$ cat src/rtl/bcd_counter_nd_if.sv
// Bus bundle for the multi-digit BCD counter: control strobes, load value and status flags.
interface bcd_counter_nd_if #(
  parameter int DIGITS = 2
);
  logic                  en;
  logic                  up_dn;
  logic                  load;
  logic [4*DIGITS-1:0]   load_val;
  logic [4*DIGITS-1:0]   count;
  logic                  tc;
  logic                  ovf;
  logic                  load_err;

  modport master (
    output en, up_dn, load, load_val,
    input  count, tc, ovf, load_err
  );

  modport slave (
    input  en, up_dn, load, load_val,
    output count, tc, ovf, load_err
  );
endinterface

$ cat src/rtl/bcd_counter_nd.sv
// Parametrised multi-digit BCD up/down counter with parallel load, wrap or saturate
// at the terminals, a combinational cascade flag and registered overflow/load-error pulses.
module bcd_counter_nd #(
  parameter int DIGITS    = 2,
  parameter int MAX_COUNT = 99,
  parameter int SATURATE  = 0
) (
  input  logic            clk,
  input  logic            reset,
  bcd_counter_nd_if.slave bus
);
  localparam int W = 4 * DIGITS;

  // Decimal to packed BCD, evaluated only at elaboration to build the terminal constant.
  function automatic logic [31:0] toBcd(input int value);
    logic [31:0] r;
    int          v;
    r = '0;
    v = value;
    for (int i = 0; i < 8; i++) begin
      r[4*i +: 4] = 4'(v % 10);
      v = v / 10;
    end
    return r;
  endfunction

  localparam logic [31:0]  MAX_BCD_FULL = toBcd(MAX_COUNT);
  localparam logic [W-1:0] MAX_BCD      = MAX_BCD_FULL[W-1:0];

  logic [W-1:0] countReg;
  logic         ovfReg;
  logic         loadErrReg;
  logic [W-1:0] incVal;
  logic [W-1:0] decVal;
  logic         digitsOk;
  logic         loadOk;
  logic         atMax;
  logic         atZero;

  assign atMax  = (countReg == MAX_BCD);
  assign atZero = (countReg == '0);

  // Ripple the carry and borrow across all digits in one cycle; a 9 rolls to 0 going up, a 0 to 9 going down.
  always_comb begin
    logic carry;
    logic borrow;
    incVal = countReg;
    decVal = countReg;
    carry  = 1'b1;
    borrow = 1'b1;
    for (int i = 0; i < DIGITS; i++) begin
      if (carry) begin
        if (countReg[4*i +: 4] == 4'd9) begin
          incVal[4*i +: 4] = 4'd0;
        end else begin
          incVal[4*i +: 4] = countReg[4*i +: 4] + 4'd1;
          carry = 1'b0;
        end
      end
      if (borrow) begin
        if (countReg[4*i +: 4] == 4'd0) begin
          decVal[4*i +: 4] = 4'd9;
        end else begin
          decVal[4*i +: 4] = countReg[4*i +: 4] - 4'd1;
          borrow = 1'b0;
        end
      end
    end
  end

  // A load is accepted only if every nibble is a decimal digit and the whole word does not exceed the terminal.
  always_comb begin
    digitsOk = 1'b1;
    for (int i = 0; i < DIGITS; i++) begin
      if (bus.load_val[4*i +: 4] > 4'd9) digitsOk = 1'b0;
    end
  end

  assign loadOk = digitsOk && (bus.load_val <= MAX_BCD);

  // Per-edge priority is load, then count, then hold; the flag pulses last exactly one cycle.
  always_ff @(posedge clk or negedge reset) begin
    if (!reset) begin
      countReg   <= '0;
      ovfReg     <= 1'b0;
      loadErrReg <= 1'b0;
    end else if (bus.load) begin
      ovfReg <= 1'b0;
      if (loadOk) begin
        countReg   <= bus.load_val;
        loadErrReg <= 1'b0;
      end else begin
        loadErrReg <= 1'b1;
      end
    end else if (bus.en) begin
      loadErrReg <= 1'b0;
      if (bus.up_dn) begin
        if (atMax) begin
          ovfReg <= 1'b1;
          if (SATURATE == 0) countReg <= '0;
        end else begin
          ovfReg   <= 1'b0;
          countReg <= incVal;
        end
      end else begin
        if (atZero) begin
          ovfReg <= 1'b1;
          if (SATURATE == 0) countReg <= MAX_BCD;
        end else begin
          ovfReg   <= 1'b0;
          countReg <= decVal;
        end
      end
    end else begin
      ovfReg     <= 1'b0;
      loadErrReg <= 1'b0;
    end
  end

  assign bus.count    = countReg;
  assign bus.ovf      = ovfReg;
  assign bus.load_err = loadErrReg;
  assign bus.tc       = bus.en & ~bus.load & (bus.up_dn ? atMax : atZero);
endmodule
$ cat src/flat_wrapper.sv
// flat-port wrapper written by rule: the top's interface ports become plain ports
module bcd_counter_nd_flat 
#(
  parameter int DIGITS    = 2,
  parameter int MAX_COUNT = 99,
  parameter int SATURATE  = 0
)
  (clk, reset, bus_en, bus_up_dn, bus_load, bus_load_val, bus_count, bus_tc, bus_ovf, bus_load_err);
  bcd_counter_nd_if #(.DIGITS(DIGITS)) bus_i ();
  input  logic clk;
  input  logic reset;
  input wire logic [$bits(bus_i.en)-1:0] bus_en;
  input wire logic [$bits(bus_i.up_dn)-1:0] bus_up_dn;
  input wire logic [$bits(bus_i.load)-1:0] bus_load;
  input wire logic [$bits(bus_i.load_val)-1:0] bus_load_val;
  output wire logic [$bits(bus_i.count)-1:0] bus_count;
  output wire logic [$bits(bus_i.tc)-1:0] bus_tc;
  output wire logic [$bits(bus_i.ovf)-1:0] bus_ovf;
  output wire logic [$bits(bus_i.load_err)-1:0] bus_load_err;
  assign bus_i.en = bus_en;
  assign bus_i.up_dn = bus_up_dn;
  assign bus_i.load = bus_load;
  assign bus_i.load_val = bus_load_val;
  assign bus_count = bus_i.count;
  assign bus_tc = bus_i.tc;
  assign bus_ovf = bus_i.ovf;
  assign bus_load_err = bus_i.load_err;
  bcd_counter_nd #(.DIGITS(DIGITS), .MAX_COUNT(MAX_COUNT), .SATURATE(SATURATE)) u_core (.clk(clk), .reset(reset), .bus(bus_i));
endmodule
$ cat config.mk
export PLATFORM = asap7
export DESIGN_NAME = bcd_counter_nd_flat
export DESIGN_NICKNAME = d
export VERILOG_FILES = /design/src/rtl/bcd_counter_nd_if.sv /design/src/rtl/bcd_counter_nd.sv /design/src/flat_wrapper.sv
export SDC_FILE = /design/constraint.sdc
export NUM_CORES = 1
export LEC_CHECK = 0
export BUFFER_PORTS_ARGS = -buffer_cell BUFx2_ASAP7_75t_R
export CAP_MARGIN = 10
export CORE_ASPECT_RATIO = 1.75
export CORE_MARGIN = 2
export CORE_UTILIZATION = 35
export CORNER = BC
export CTS_BUF_LIST = BUFx8_ASAP7_75t_R
export DETAILED_ROUTE_END_ITERATION = 16
export SYNTH_ARGS = -nofsm -noshare
export SYNTH_HDL_FRONTEND = slang
export SYNTH_SLANG_ARGS = --single-unit
$ cat constraint.sdc
# times in ps, capacitances in fF
create_clock -name clk -period 250 [get_ports clk]
set_input_delay 25 -clock clk [delete_from_list [all_inputs] [get_ports clk]]
set_output_delay 25 -clock clk [all_outputs]
set_load 2 [all_outputs]
[After elaboration in Yosys (flattened, before gate mapping)]
Cells that the tools add are included.
W data, S select, Z words.
Cells by class
  reduce and logical (&&, ||, !) cells: 8
  mux-type cells: 24
  eq/ne operators: 5
  magnitude comparators: 3
  add/subtract/negate cells: 4
  bitwise logic cells: 3
Operator list (count)
  $mux W8: 6
  $mux W4: 6
  $mux W1: 12
  $add A4 B1 Y4 const B: 2
  $eq A4 B4 Y1 const B: 2
  $eq A8 B8 Y1 const B: 1
  $gt A4 B4 Y1 const B: 2
  $le A8 B8 Y1 const B: 1
  $logic_not A4 Y1: 2
  $logic_not A8 Y1: 1
  $sub A4 B1 Y4 const B: 2
  $ne A4 B1 Y1 const B: 1
  $reduce_and A4 Y1: 1
  $reduce_bool A4 Y1: 1
  $and A1 B1 Y1: 2
  $ne A2 B1 Y1 const B: 1
  $reduce_and A2 Y1: 1
  $reduce_bool A2 Y1: 1
  $logic_and A1 B1 Y1: 1
  $not A1 Y1: 1
Word-level totals
  logic and storage cells: 51
  flip-flop bits (word level): 10

[Depth between registers and ports, before layout]
Gate-level depths: netlist of the first run.
  depth in word-level cells: 7
  mapped depth: 7
  gate-level depth less buffers: 6

[Least setup slack after synthesis of the first run]
OpenSTA, ideal clock, no wires.
  path type: register to output
  start point: register u_core.countReg[4] (netlist: u_core.bus.count[4])
  end point: output bus_tc
  path buffers: 0
  arrival: 167.1 ps
  path slack: 57.9 ps
  cell stages (with the launch flop): 6
  data required time: 225.0 ps
  path through: DFFASRHQNx1 > INVx1 > AND4x1 > AND3x1 > AO21x1 > AND5x1
Between the ends
  longest elaborated chain between the ends: 3
RTL lines
  start, declared: RTL line bcd_counter_nd.sv:30  | logic [W-1:0] countReg;
  start signal, assigned: RTL line bcd_counter_nd.sv:90  | countReg <= bus.load_val;
  start signal, assigned: RTL line bcd_counter_nd.sv:103  | countReg <= incVal;
  start signal, assigned: RTL line bcd_counter_nd.sv:111  | countReg <= decVal;
  $eq A8 B8 Y1 / $logic_not A8 Y1 (equally long branches): RTL line bcd_counter_nd.sv:40, bcd_counter_nd.sv:41
  $mux W1 (*): RTL line bcd_counter_nd.sv:123  | assign bus.tc = bus.en & ~bus.load & (bus.up_dn ? atMax : atZero);
  $and A1 B1 Y1 (*): RTL line bcd_counter_nd.sv:123
  end, declared: RTL line flat_wrapper.sv:17  | output wire logic [$bits(bus_i.tc)-1:0] bus_tc;
Every way passes the cells marked *; elsewhere a longest branch is shown, timed or not.

[Worst setup path in the final report of the first run]
Same ends and word-level chain as after synthesis.

==> impl_metrics.tcl, run 1 <==
set metrics [dict create \
    dieArea_um2 104 \
    fin_cells 200 \
    reg2reg_depth 5 \
    drive_gt1_frac 0.401 \
    drcViolationCount 0 \
    drt-pass1-iter-count 3 \
    clk_path_buf_depth 2 \
    post_cts_resized 0 \
    synthToLayoutAreaGrowth_pct 30.1 \
    place_inst 195 \
    synthDistinctLibCells 27 \
    vias 1131 \
    place.gp.congestion 0.507 \
    path_class "reg -> out" \
    fin_setup_tns_ps 0 \
    placeableCoreArea_um2 35.5 \
    drv_slew 0 \
    drt-wirelength-per-cell_um 1.65 \
    worst_slew_pin_slew_ps 63.5 \
    layout_common_cells "24 x BUFx2, 12 x AO21x1, 11 x INVx1" \
    grt_use_total 0.0388 \
    port_buffers 23 \
    crit_path_end_kind "output pin" \
    ant_nets 0 \
    fmax_mhz 4150 \
    grt_remaining_overflow 0 \
    worst_slack_ps 9.13 \
    setup_viol 0 \
    final_common_cell "BUFx2" \
    io_pins 24 \
    grt_max_degree 14 \
    clock_latency_ps 32 \
    p_per_area_nw_per_um2 21000 \
    crit_fanout 7 \
    diodes 0 \
    die_x_um 8.63 \
    yosys_warnings 1 \
    nFillCells 217 \
    drt_iter0_drc 41 \
    crit_path_start_kind "flip-flop" \
    cap_violations 0 \
    final_nets 156 \
    grt_pass1_vias 1050 \
    peakVddDrop_mv 6.10 \
    cts_htree_levels 1 \
    timing.slew.headroom 0.801 \
    synth-seq-area-share 0.289 \
    final_area_um2 17.1 \
    wirelength_um 330 \
    finalCritPeriodShare 0.963 \
    hold_viol 0 \
    syn_inst 110 \
    cts_root_buf "BUFx8" \
    grt_first_pass_wirelength_um 523 \
    outcome "finished clean" \
    clk_pin_slew_ps 9 \
    ys_ff_latch 10 \
    place_area_um2 16.3 \
    post-cts-setup-buffers 0 \
    dp_hpwl_um 267 \
    rsz0062_at_grt "no" \
    place_ws_ps 44.5 \
    leakagePower_nw 8.51 \
    post-route-util 0.480 \
    reg2reg_slack_ps 52 \
    cts.sinks 10 \
    r2r_start "u_core.bus.count[0]" \
    cts_tree "built" \
    skew_ps 1.07 \
    syn-cell-area_um2 13.1 \
    period_needed_ps 241 \
    avgViaCountPerCell 5.66 \
    start_util 0.369 \
    timing.rr.end "u_core.bus.count[1]" \
    die-height_um 12.1 \
    hold_path.class "in -> async" \
    cts_buffers 3 \
    cts_hold_buf 1 \
    required_ps 225 \
    rows 29 \
    syn_avg_cell_area_um2 0.119 \
    cp_data_arrival_time_ps 216 \
]
==> critical path, stage by stage (launching register included) <==
cell         delay [ps]
DFFASRHQNx1          57
AND2x2               24
AND3x1               21
AND3x1               18
AO21x1               14
AND5x1               31
BUFx2                17
==> sequential cells by signal, indices dropped and copies added (netlist names) <==
| name | cells |
|---|---|
| u_core.bus.ovf | 1 |
| u_core.bus.count | 8 |
| u_core.bus.load_err | 1 |
==> area by class of cell <==
cell class                 instances  area, um^2  area share
multi-input combinational         77        7.77       0.456
tap                               58        1.69      0.0991
timing repair buffer              27        2.01       0.118
sequential                        10        3.79       0.222
tie                               10       0.437      0.0256
inverter                          14       0.656      0.0385
clock buffer                       4       0.700      0.0410
==> report_power, final <==
| part | internal [W] | switching, W | total [W] |
|---|---|---|---|
| sequential | 0.0000703 | 0.0000268 | 0.0000971 |
| clock | 0.0000719 | 0.0000246 | 0.0000965 |
| combinational | 0.0000853 | 0.0000789 | 0.000164 |
| total | 0.000228 | 0.000130 | 0.000358 |
==> per-stage QoR <==
step / total power, W / hold WS, ps
after floorplan: 0.000238 / 8.10
after global placement: 0.000261 / 29.5
after detailed placement: 0.000262 / 29.5
after CTS: 0.000360 / 5.43
after global routing: 0.000372 / 5.97
final: 0.000358 / 4.86
==> cells in the mapped netlist <==
cell / count / area [um^2]
OR2x2: 1 / 0.0875
OAI22x1: 1 / 0.146
OA21x2: 7 / 0.714
AO32x1: 1 / 0.117
AND5x1: 2 / 0.233
TIEHIx1: 1 / 0.0437
DFFASRHQNx1: 10 / 3.79
AND4x1: 2 / 0.204
BUFx3: 3 / 0.262
OAI21x1: 1 / 0.117
BUFx2: 2 / 0.146
AOI22x1: 1 / 0.146
BUFx6f: 3 / 0.437
AOI21x1: 2 / 0.233
NAND2x1: 2 / 0.175
OR4x1: 2 / 0.204
INVx2: 3 / 0.175
AO21x1: 12 / 1.05
AO21x2: 1 / 0.102
NOR2x1: 10 / 0.875
AND3x1: 8 / 0.700
OA211x2: 9 / 1.05
OR3x1: 8 / 0.700
AND2x2: 2 / 0.175
INVx1: 11 / 0.481
XOR2x2: 3 / 0.481
AO22x1: 2 / 0.262
==> worst max path at each step <==
stage | from | endpoint | slack (ps) | depth (start not counted)
floorplan | u_core.bus.count[4] | bus_tc | 58 | 5
global placement | u_core.bus.count[4] | bus_tc | 45 | 6
detailed placement | u_core.bus.count[4] | bus_tc | 45 | 6
CTS | u_core.bus.count[4] | bus_tc | 9 | 6
global route | u_core.bus.count[4] | bus_tc | 3 | 6
finish | u_core.bus.count[4] | bus_tc | 9 | 6
==> routing by layer <==
| layer | global-route usage | vias up | part of all wire | wire (um) |
|---|---|---|---|---|
| M6 | 0 | 0 | 0 | 0 |
| M3 | 0.0781 | 72 | 0.49 | 161 |
| M2 | 0.0749 | 603 | 0.36 | 118 |
| M1 | - | 442 | - | - |
| M4 | 0.00994 | 14 | 0.094 | 31 |
| M7 | 0 | - | 0 | 0 |
| M5 | 0.0259 | 0 | 0.061 | 20 |
==> cell families after synthesis <==
logic type | after synthesis | share of synthesized area
other cells | 1 | 0.00334
buf+inv | 22 | 0.115
simple gates | 37 | 0.256
compound gates | 37 | 0.300
flops | 10 | 0.289
xor+xnor | 3 | 0.0367
Power figures use the tool's default switching activity.
==> inputs of run 2 (changes only) <==
- BUFFER_PORTS_ARGS: -buffer_cell BUFx2_ASAP7_75t_R -> not set
- CORE_ASPECT_RATIO: 1.75 -> 1.1
- DONT_BUFFER_PORTS: not set -> 1
- clock period: 250 -> 229 ps (I/O delays scaled with it)
==> run 2 against run 1 <==
Count of clock-buffer cells in the layout is the same. Combinational power grew 3%. Die area shrank 1.8%. Sequential share of layout area grew 2.4 points. Clock power grew 7%. Sequential cell count is the same. Core utilization shrank 5.0 points. Non-clock buffer count shrank 18. Critical endpoint unchanged.
==> impl_metrics.tcl, run 2 (synthesis results as in run 1) <==
set metrics [dict create \
    cts_tree "built" \
    hold_path.class "in -> reg" \
    vias 1038 \
    wirelength_um 300 \
    cp_data_arrival_time_ps 192 \
    worst_slew_pin_slew_ps 58.8 \
    rows 23 \
    final_nets 138 \
    drv_slew 0 \
    setup_viol 0 \
    timing.rr.end "u_core.bus.count[1]" \
    start_util 0.365 \
    r2r_start "u_core.bus.count[0]" \
    io_pins 24 \
    drt_iter0_drc 60 \
    drt-wirelength-per-cell_um 1.76 \
    port_buffers 0 \
    cts.sinks 10 \
    hold_viol 0 \
    hold_end "u_core.bus.ovf" \
    grt_use_total 0.0354 \
    fin_setup_tns_ps 0 \
    clock_latency_ps 32 \
    leakagePower_nw 7.74 \
    seqCellArea_um2 3.79 \
    layout_common_cells "12 x AO21x1, 11 x INVx1, 10 x NOR2x1, 10 x DFFASRHQNx1, 10 x TIEHIx1" \
    timing.slew.headroom 0.816 \
    dr_wl_m3_um 131 \
    dieArea_um2 102 \
    crit_fanout 7 \
    diodes 0 \
    ant_nets 0 \
    nFillCells 188 \
    wl_m4_um 27 \
    hold_start "bus_en" \
    reg2reg_depth 5 \
    clk_pin_slew_ps 8 \
    largest_reg_flops 8 \
    peakVddDrop_mv 9.17 \
    crit_path_end_kind "output pin" \
    avgViaCountPerCell 6.11 \
    path_class "reg -> out" \
    synthToLayoutAreaGrowth_pct 17.7 \
    final_common_cell "AO21x1" \
    outcome "finished clean" \
    power_w 0.000374 \
    drt-pass1-iter-count 4 \
    die_x_um 9.83 \
    required_ps 206 \
    rsz0062_at_grt "no" \
    die-height_um 10.4 \
    post-cts-setup-buffers 0 \
    clk_path_buf_depth 2 \
    p_per_area_nw_per_um2 24200 \
    multi_input_area_um2 7.77 \
    reg2reg_slack_ps 36 \
    skew_ps 0.792 \
    period_needed_ps 215 \
    cts_buffers 3 \
    cts_root_buf "BUFx8" \
    grt_max_degree 17 \
    cts_htree_levels 1 \
    place_ws_ps 35.6 \
    place.gp.congestion 0.485 \
    cap_violations 0 \
    drcViolationCount 0 \
    hold-path-cell-count 1 \
    fmax_mhz 4650 \
    wl_m2_um 101 \
    placeableCoreArea_um2 35.9 \
    crit_start "u_core.bus.count[5]" \
    grt_pass1_vias 987 \
    crit_path_start_kind "flip-flop" \
    worst_slack_ps 14.0 \
    grt_first_pass_wirelength_um 472 \
    finalCritPeriodShare 0.939 \
    dp_hpwl_um 252 \
    finalHoldWorstSlack_ps 0.760 \
    drive_gt1_frac 0.315 \
    grt_remaining_overflow 0 \
]
## run 2: changes by cell type in the layout (fill, tap and decap cells not counted)
cell,before,now
BUFx2,24,4
BUFx3,3,5
## run 2: worst max-delay path, cell delays in order, from the launching register on
cell and delay [ps]:
DFFASRHQNx1 43, BUFx3 21, AND4x1 27, AND3x1 19, AO21x1 12, AND5x1 36
## run 2: metrics by stage
stage | utilization | std cells | instance area (um^2)
4_1_cts | 0.430 | 170 | 15.4
5_1_grt | 0.430 | 170 | 15.4
6_report | 0.430 | 170 | 15.4
2_1_floorplan | - | 119 | 13.5
3_3_place_gp | 0.402 | 162 | 14.4
3_5_place_dp | 0.402 | 162 | 14.4
## run 2: report_power, final
part / internal [W] / leakage, nW / switching [W]
logic: 0.0000848 / 5.97 / 0.0000843
registers: 0.0000768 / 1.16 / 0.0000249
clock network: 0.0000785 / 0.609 / 0.0000244
## run 2: worst max-delay path by stage
stage	endpoint	slack (ps)	cells after the start
finish	bus_tc	14	5
global route	bus_tc	10	5
CTS	bus_tc	14	5
detailed placement	u_core.bus.count[1]	36	5
global placement	u_core.bus.count[1]	38	5
floorplan	bus_tc	39	5
## run 2: area by class of cell
class	instances	area share
clock buffer	4	0.0454
timing repair buffer	9	0.0473
tie	10	0.0284
multi-input combinational	77	0.504
tap	46	0.0870
inverter	14	0.0425
sequential	10	0.246
## run 2: layer usage
layer | up-vias | part of all wire | global-route usage
M1 | 406 | - | -
M2 | 554 | 0.34 | 0.0648
M3 | 58 | 0.44 | 0.0653
M4 | 20 | 0.090 | 0.0136
M5 | 0 | 0.13 | 0.0316
M6 | 0 | 0 | 0
M7 | - | 0 | 0
## run 2: what timing repair did
item	4_1_cts	5_1_grt
gates resized for setup	0	0
hold endpoints to repair	11	0
hold buffers	4	0
